### src/rtl/icache_refill_ctrl_if.sv
// Fetch-side, memory-side and fill-side signals of the I-cache refill controller.
// master = refill controller, slave = fetch stage / memory / cache data array.
interface icache_refill_ctrl_if #(
  parameter int COUNT_W = 16
);
  logic               fetch_req;
  logic [31:0]        pc;
  logic               hit;
  logic               stall;
  logic               mem_req;
  logic [31:0]        mem_addr;
  logic               mem_ack;
  logic [31:0]        mem_rdata;
  logic               fill_we;
  logic [31:0]        fill_addr;
  logic [31:0]        fill_data;
  logic               fill_done;
  logic [31:0]        line_base;
  logic [COUNT_W-1:0] miss_count;

  modport master (
    input  fetch_req, pc, hit, mem_ack, mem_rdata,
    output stall, mem_req, mem_addr, fill_we, fill_addr, fill_data,
           fill_done, line_base, miss_count
  );

  modport slave (
    output fetch_req, pc, hit, mem_ack, mem_rdata,
    input  stall, mem_req, mem_addr, fill_we, fill_addr, fill_data,
           fill_done, line_base, miss_count
  );
endinterface

### src/rtl/icache_refill_ctrl.sv
// I-cache miss/refill controller: stalls fetch on a miss, refills the line
// critical word first with in-line wrap, then pulses fill_done to validate it.
module icache_refill_ctrl #(
  parameter int LINE_WORDS = 4,
  parameter int COUNT_W    = 16
) (
  input  logic                 clk,
  input  logic                 reset,
  icache_refill_ctrl_if.master bus
);
  localparam int BW  = $clog2(LINE_WORDS);
  localparam int OFF = BW + 2;

  typedef enum logic [1:0] {S_IDLE, S_REQ, S_DONE} state_e;

  state_e             state_q;
  logic               mem_req_q;
  logic [31:0]        mem_addr_q;
  logic [31:0]        line_base_q;
  logic [BW-1:0]      beat_q;
  logic [BW-1:0]      ack_cnt_q;
  logic [COUNT_W-1:0] miss_count_q;
  logic               fill_done_q;

  logic          miss_det;
  logic          beat_ack;
  logic          last_beat;
  logic [BW-1:0] beat_nxt;
  logic          unused_pc_lsb;

  assign miss_det  = (state_q == S_IDLE) & bus.fetch_req & ~bus.hit;
  // mem_req_q is only high in S_REQ, so it also masks acks outside a refill
  assign beat_ack  = mem_req_q & bus.mem_ack;
  assign last_beat = (ack_cnt_q == BW'(LINE_WORDS - 1));
  assign beat_nxt  = beat_q + 1'b1;
  assign unused_pc_lsb = ^bus.pc[1:0];

  always_ff @(posedge clk) begin
    if (reset) begin
      state_q      <= S_IDLE;
      mem_req_q    <= 1'b0;
      mem_addr_q   <= '0;
      line_base_q  <= '0;
      beat_q       <= '0;
      ack_cnt_q    <= '0;
      miss_count_q <= '0;
      fill_done_q  <= 1'b0;
    end else begin
      fill_done_q <= 1'b0;
      case (state_q)
        S_IDLE: begin
          if (miss_det) begin
            state_q     <= S_REQ;
            line_base_q <= {bus.pc[31:OFF], {OFF{1'b0}}};
            beat_q      <= bus.pc[OFF-1:2];
            ack_cnt_q   <= '0;
            mem_req_q   <= 1'b1;
            mem_addr_q  <= {bus.pc[31:2], 2'b00};
            if (miss_count_q != {COUNT_W{1'b1}})
              miss_count_q <= miss_count_q + 1'b1;
          end
        end
        S_REQ: begin
          if (beat_ack) begin
            if (last_beat) begin
              state_q     <= S_DONE;
              mem_req_q   <= 1'b0;
              fill_done_q <= 1'b1;
            end else begin
              beat_q     <= beat_nxt;
              ack_cnt_q  <= ack_cnt_q + 1'b1;
              mem_addr_q <= line_base_q + {{(30-BW){1'b0}}, beat_nxt, 2'b00};
            end
          end
        end
        S_DONE:  state_q <= S_IDLE;
        default: state_q <= S_IDLE;
      endcase
    end
  end

  assign bus.stall      = (state_q != S_IDLE) | miss_det;
  assign bus.mem_req    = mem_req_q;
  assign bus.mem_addr   = mem_addr_q;
  assign bus.fill_we    = beat_ack;
  assign bus.fill_addr  = mem_addr_q;
  assign bus.fill_data  = bus.mem_rdata;
  assign bus.fill_done  = fill_done_q;
  assign bus.line_base  = line_base_q;
  assign bus.miss_count = miss_count_q;
endmodule

### src/flat_wrapper.sv
// flat-port wrapper written by rule: the top's interface ports become plain ports
module icache_refill_ctrl_flat 
#(
  parameter int LINE_WORDS = 4,
  parameter int COUNT_W    = 16
)
  (clk, reset, bus_fetch_req, bus_pc, bus_hit, bus_mem_ack, bus_mem_rdata, bus_stall, bus_mem_req, bus_mem_addr, bus_fill_we, bus_fill_addr, bus_fill_data, bus_fill_done, bus_line_base, bus_miss_count);
  icache_refill_ctrl_if #(.COUNT_W(COUNT_W)) bus_i ();
  input  logic clk;
  input  logic reset;
  input wire logic [$bits(bus_i.fetch_req)-1:0] bus_fetch_req;
  input wire logic [$bits(bus_i.pc)-1:0] bus_pc;
  input wire logic [$bits(bus_i.hit)-1:0] bus_hit;
  input wire logic [$bits(bus_i.mem_ack)-1:0] bus_mem_ack;
  input wire logic [$bits(bus_i.mem_rdata)-1:0] bus_mem_rdata;
  output wire logic [$bits(bus_i.stall)-1:0] bus_stall;
  output wire logic [$bits(bus_i.mem_req)-1:0] bus_mem_req;
  output wire logic [$bits(bus_i.mem_addr)-1:0] bus_mem_addr;
  output wire logic [$bits(bus_i.fill_we)-1:0] bus_fill_we;
  output wire logic [$bits(bus_i.fill_addr)-1:0] bus_fill_addr;
  output wire logic [$bits(bus_i.fill_data)-1:0] bus_fill_data;
  output wire logic [$bits(bus_i.fill_done)-1:0] bus_fill_done;
  output wire logic [$bits(bus_i.line_base)-1:0] bus_line_base;
  output wire logic [$bits(bus_i.miss_count)-1:0] bus_miss_count;
  assign bus_i.fetch_req = bus_fetch_req;
  assign bus_i.pc = bus_pc;
  assign bus_i.hit = bus_hit;
  assign bus_i.mem_ack = bus_mem_ack;
  assign bus_i.mem_rdata = bus_mem_rdata;
  assign bus_stall = bus_i.stall;
  assign bus_mem_req = bus_i.mem_req;
  assign bus_mem_addr = bus_i.mem_addr;
  assign bus_fill_we = bus_i.fill_we;
  assign bus_fill_addr = bus_i.fill_addr;
  assign bus_fill_data = bus_i.fill_data;
  assign bus_fill_done = bus_i.fill_done;
  assign bus_line_base = bus_i.line_base;
  assign bus_miss_count = bus_i.miss_count;
  icache_refill_ctrl #(.LINE_WORDS(LINE_WORDS), .COUNT_W(COUNT_W)) u_core (.clk(clk), .reset(reset), .bus(bus_i));
endmodule
### config.mk
export PLATFORM = ihp-sg13g2
export DESIGN_NAME = icache_refill_ctrl_flat
export DESIGN_NICKNAME = d
export VERILOG_FILES = /design/src/rtl/icache_refill_ctrl_if.sv /design/src/rtl/icache_refill_ctrl.sv /design/src/flat_wrapper.sv
export SDC_FILE = /design/constraint.sdc
export NUM_CORES = 1
export LEC_CHECK = 0
export ABC_AREA = 0
export CAP_MARGIN = 5
export CELL_PAD_IN_SITES_DETAIL_PLACEMENT = 0
export CELL_PAD_IN_SITES_GLOBAL_PLACEMENT = 2
export CORE_MARGIN = 18
export CORE_UTILIZATION = 39
export DETAILED_ROUTE_END_ITERATION = 12
export DONT_BUFFER_PORTS = 1
export MAX_ROUTING_LAYER = Metal4
export PLACE_DENSITY = 0.87
export SYNTH_ARGS = -nofsm -noshare
export SYNTH_HDL_FRONTEND = slang
export SYNTH_SLANG_ARGS = --single-unit
### constraint.sdc
create_clock -name clk -period 2.4 [get_ports clk]
set_input_delay 0.24 -clock clk [delete_from_list [all_inputs] [get_ports clk]]
set_output_delay 0.24 -clock clk [all_outputs]
set_load 0.02 [all_outputs]
# --- Word level (Yosys, flattened, before mapping) ---
# Cells that the tools add are included.
op_classes:
  n_addsub: 4
  n_mul: 0
  div: 0
  magnitude_cmp: 0
  eq_ne: 7
  n_shift: 0
  muxes: 21
  bitwise: 7
  n_reduce_logical: 9
op_table:
  columns: ["operator", "n"]
  rows:
  - ["two-way mux 32 bit", 3]
  - ["case mux 32 bit (2 select lines)", 1]
  - ["adder 32 x 4 -> 32 bit", 1]
  - ["two-way mux 2 bit", 9]
  - ["adder 16 x 1 -> 16 bit (second input constant)", 1]
  - ["inequality test 16 bit (second input constant)", 1]
  - ["case mux 2 bit (2 select lines)", 3]
  - ["AND reduction 4 bit", 2]
  - ["AND reduction 3 bit", 2]
  - ["adder 2 x 1 -> 2 bit (second input constant)", 2]
  - ["two-way mux 1 bit", 4]
  - ["inequality test 2 x 1 -> 1 bit (second input constant)", 2]
  - ["inequality test 2 bit (second input constant)", 2]
  - ["nonzero test 2 bit", 2]
  - ["AND 1 bit", 3]
  - ["NOT 1 bit", 3]
  - ["OR reduction 3 bit", 1]
  - ["equality test 2 x 1 -> 1 bit (second input constant)", 1]
  - ["equality test 2 bit (second input constant)", 1]
  - ["logical NOT 2 bit", 1]
  - ["case mux 1 bit (2 select lines)", 1]
  - ["AND reduction 2 bit", 1]
  - ["OR 1 bit", 1]
totals:
  ff_bits: 84
  latch_bits: 0
  ramBits: 0
  mem_bits_ro: 0
  in_bits: 69
  out_inout_bits: 148
  word_cells: 56
  n_memories: 0

# --- Logic depth before layout (Yosys ltp) ---
depth:
  word_depth: 5
  ltp_mapped: 6
  depth_no_buf: 4

# --- Least setup slack after synthesis ---
# Ideal clock, no wire load.
synth_path:
  kind: "register -> register"
  from: "register u_core.miss_count_q[5], in the netlist u_core.bus.miss_count[5]"
  to: "register u_core.miss_count_q[9], in the netlist u_core.bus.miss_count[9]"
  setup_ns: 0.122
  t_arrival_ns: 1.089
  required_time_ns: 2.278
  setup_slack_ns: 1.190
  path_stages_with_launch: 6
  n_path_buf: 1
  period_less_slack_ns: 1.210
  cell_sequence: "dfrbpq_1 > nand4_1 > or4_1 > buf_4 > nor3_1 > mux2_1"
synth_between:
  elab_chain_cells: 2
  word_cells_on_any_way: 3
  cone_classes: "add/sub (1); eq/ne (1); reduce/logical (1)"
synth_lines:
  columns: ["element", "line", "source"]
  rows:
  - ["start, declared", "icache_refill_ctrl.sv:22", "logic [COUNT_W-1:0] miss_count_q;"]
  - ["start signal, assigned", "icache_refill_ctrl.sv:60", "miss_count_q <= miss_count_q + 1'b1;"]
  - ["parallel branches: the longest is 2 deep, another holds adder 16 x 1 -> 16 bit", null, null]
# Several ways; the timed one is not identified.
# A chain may end at the register's enable or synchronous reset.

# --- Worst setup path in the final report ---
layout_path:
  from: "register u_core.state_q[1]"
  to: "register u_core.mem_addr_q[17], in the netlist u_core.bus.fill_addr[17]"
layout_between:
  elab_chain_cells: 5
  word_cells_on_any_way: 10
  cone_classes: "eq/ne (4); mux (1); bitwise (2); reduce/logical (3)"
layout_lines:
  columns: ["element", "line", "source"]
  rows:
  - ["start, declared", "icache_refill_ctrl.sv:16", "state_e state_q;"]
  - ["start signal, assigned", "icache_refill_ctrl.sv:40", "state_q <= S_IDLE;"]
  - ["start signal, assigned", "icache_refill_ctrl.sv:53", "state_q <= S_REQ;"]
  - ["start signal, assigned", "icache_refill_ctrl.sv:66", "state_q <= S_DONE;"]
  - ["logical NOT 2 bit", "icache_refill_ctrl.sv:31, icache_refill_ctrl.sv:50", null]
  - ["AND 1 bit (2 in series)", "icache_refill_ctrl.sv:31", "assign miss_det = (state_q == S_IDLE) & bus.fetch_req & ~bus.hit;"]
  - ["inequality test 2 x 1 -> 1 bit (no line)", null, null]
  - ["AND reduction 4 bit (no line)", null, null]
  - ["end signal, assigned", "icache_refill_ctrl.sv:58", "mem_addr_q <= {bus.pc[31:2], 2'b00};"]
  - ["end signal, assigned", "icache_refill_ctrl.sv:72", "mem_addr_q <= line_base_q + {{(30-BW){1'b0}}, beat_nxt, 2'b00};"]
  - ["end, declared", "icache_refill_ctrl.sv:18", "logic [31:0] mem_addr_q;"]
# Several ways; a longest one is shown, not always the timed one.

==> flow_summary.toml <==
[floorplan]
core-area_mm2 = 0.01960
initial_core_util = 0.3944
rows = 37
dieArea_mm2 = 0.03126
tap_cells = 0
die_x_um = 176.8
ios = 217
die_h_um = 176.8

[run_status]
violations = "max-fanout violations"
outcome = "finished with violations"

[routing]
dr.pass1.iters = 4
detail-route-antenna-nets = 0
num_vias = 3330
wl_um = 16620
viasPerCell = 6.178
drc = 0
wire_per_inst_um = 30.83
drtIter0Drc = 140

[min_path]
hold_depth = 1
worstHoldPathType = "primary input to flip-flop"

[yosys]
ys_seq_area_frac = 0.5069
yosysTopAreaCell = "dfrbpq_1"
synth-compound-area-share = 0.1244
ys.warnings.count = 1
synth-seq-cells = 80
syn_inst = 506
synth_comb_area_leader = "simple AND/OR/NAND/NOR gates"
netlist_area_mm2 = 0.007731
synthXorXnorAreaFrac = 0
synth_top_area_share = 0.5069
synth_area_per_cell_um2 = 15.28
ys_top_cells_by_area = "dfrbpq_1 51%, buf_1 9.6%, nor3_1 8.2%"
synth_cell_types = 27
synthFlopType = "dfrbpq_1"
synth-simple-area-share = 0.2523
muxShareOfSynthArea = 0.004694

[power_and_ir_drop]
p_int_mw = 2.947
finalPower_mw = 3.576
power_density_mw_per_mm2 = 415.8
pwr-share-clk = 0.397
netSwitchingFraction = 0.1756
p_leak_nw = 729.2
vdd_drop_max_v = 0.002670
p_comb_frac = 0.047
pwr-share-seq = 0.556
power.switching_mw = 0.6281

[global_routing]
grt_max_degree = 82
grt_first_pass_wirelength_um = 25260
grt.total_usage = 0.1012
antenna_found_initial = 0
grt_overflow = 0
first_global_vias = 3404

[finish]
drive_above_1_share = 0.04082
syn2layout_area_growth_pct = 11.24
final_nets = 610
final_cell_mix = "80 x dfrbpq_1, 80 x tiehi, 70 x nor3_1"
antenna_cells = 0

[clock_network]
cts-root-buf = "buf_8"
cts_made_buffers = 17
cts_max_level = 4
holdBufCountCts = 0
post-cts-setup-buffer-count = 0
cts_tree = "built"
cts_resized = 0
clk_path_buf_depth = 2
cts.clk_slew.worst_paths_ns = 0.03
clock_sinks = 80
clk_latency_ns = 0.29

[timing]
fmax_mhz = 653.1
clock_skew_ns = 0.004196
rsz0062_at_grt = "false"
period_needed_ns = 1.531
finalSetupViolations = 0
slew_headroom = 0.8155
drv_fanout = 1
fin_crit_sh = 0.6380
finalMaxSlewViolations = 0
final.setup.tns_ns = 0
tightest_slew_ns = 0.4625
hold_viol_final = 0

[place]
io_buffers = 0
dp_hpwl_um = 12500
gp_congestion = 0.6284

[worst_setup_path]
cp_common_cell = "nor3_1"
cp_slowest_cell = "nor2_1"
startpoint_type = "flip-flop"
cp-end-kind = "flip-flop"
crit_type = "flip-flop to flip-flop"
crit_fanout = 8
crit_chain = "or2_1 -> nor2_1 -> buf_2 -> buf_1 -> nor3_1 -> nor3_1"
critical_path.max_stage_delay_ns = 0.38
arrival_ns = 1.69
cp.required_ns = 2.56
worst_r2r_path_depth = 6

[run]
cap_violations = 0
power groups by stage:
stage                     sequential (mW)  combinational [mW]  clock (mW)
after floorplan                      1.96               0.208           0
after global placement               2.01               0.163           0
after detailed placement             2.01               0.167           0
after CTS                            1.99               0.168        1.45
after global routing                 2.00               0.194        1.51
final                                1.99               0.169        1.42
state kept, by name, summed over array words and instances (netlist names):
name and flops:
u_core.beat_q 1, u_core.bus.line_base 28, u_core.bus.mem_req 1, u_core.bus.fill_done 1, u_core.bus.miss_count 16, u_core.ack_cnt_q 2, u_core.bus.fill_addr 29, u_core.state_q 2
layout make-up:
| cell class | instances | area, um^2 |
|---|---|---|
| flip-flops and latches | 80 | 3919 |
| repair buffers | 38 | 295.7 |
| clock buffers | 17 | 749.3 |
| inverters | 9 | 48.99 |
| tie cells | 88 | 638.7 |
| multi-input cells | 307 | 2948 |
| fillers | 1181 | 11000 |
kinds of logic after synthesis:
family,count (synthesis)
flops,80
compound gates,88
mux,2
other cells,2
buf+inv,117
simple gates,217
stage by stage:
stage               area, um^2    util  hold slack (ns)  setup slack, ns  cells
floorplan                 8355       -           0.2748            1.190    592
global placement          7851  0.4005           0.2943           0.7456    522
detailed placement        7851  0.4005           0.3143           0.6977    522
CTS                       8600  0.4387          0.01488           0.7853    539
global route              8600  0.4387          0.01591           0.6483    539
finish                    8600  0.4387         0.006428           0.8688    539
Yosys cell counts, drive strengths merged (2+ instances only):
| cell type | count |
|---|---|
| and4 | 6 |
| nand4 | 7 |
| a221oi | 30 |
| and2 | 32 |
| nand3b | 2 |
| dfrbpq | 80 |
| nand2b | 4 |
| buf | 108 |
| or3 | 4 |
| mux2 | 2 |
| nand3 | 6 |
| nor3 | 70 |
| nor4 | 3 |
| nor2 | 8 |
| and3 | 3 |
| inv | 9 |
| a21oi | 47 |
| o21ai | 11 |
| nand2 | 63 |
| nor2b | 7 |
routing by layer:
layer	GRT usage	routed length, um	up-vias
Metal1	-	-	1747
Metal2	0.1822	8930	1532
Metal3	0.1138	7319	51
Metal4	0.003777	369	0
Metal5	-	0	-
path summary, 6_finish.rpt:
| check | from | endpoint | slack [ns] |
|---|---|---|---|
| max | u_core.state_q[1]$_SDFFE_PP0P_ | u_core.bus.fill_addr[17]$_SDFFE_PP0P_ | 0.87 |
| max reg2reg | u_core.state_q[1]$_SDFFE_PP0P_ | u_core.bus.fill_addr[17]$_SDFFE_PP0P_ | 0.87 |
| min reg2reg | u_core.ack_cnt_q[1]$_SDFFE_PP0P_ | u_core.ack_cnt_q[1]$_SDFFE_PP0P_ | 0.32 |
| min | reset | u_core.bus.line_base[7]$_SDFFE_PP0P_ | 0.006 |
critical path: cells and delay by family (launching register included):
| family | cells | cell delay, ns |
|---|---|---|
| buffers and inverters | 2 | 0.44 |
| flip-flops | 1 | 0.21 |
| AND/OR/NAND/NOR | 4 | 0.74 |
(Power assumes the default switching activity.)
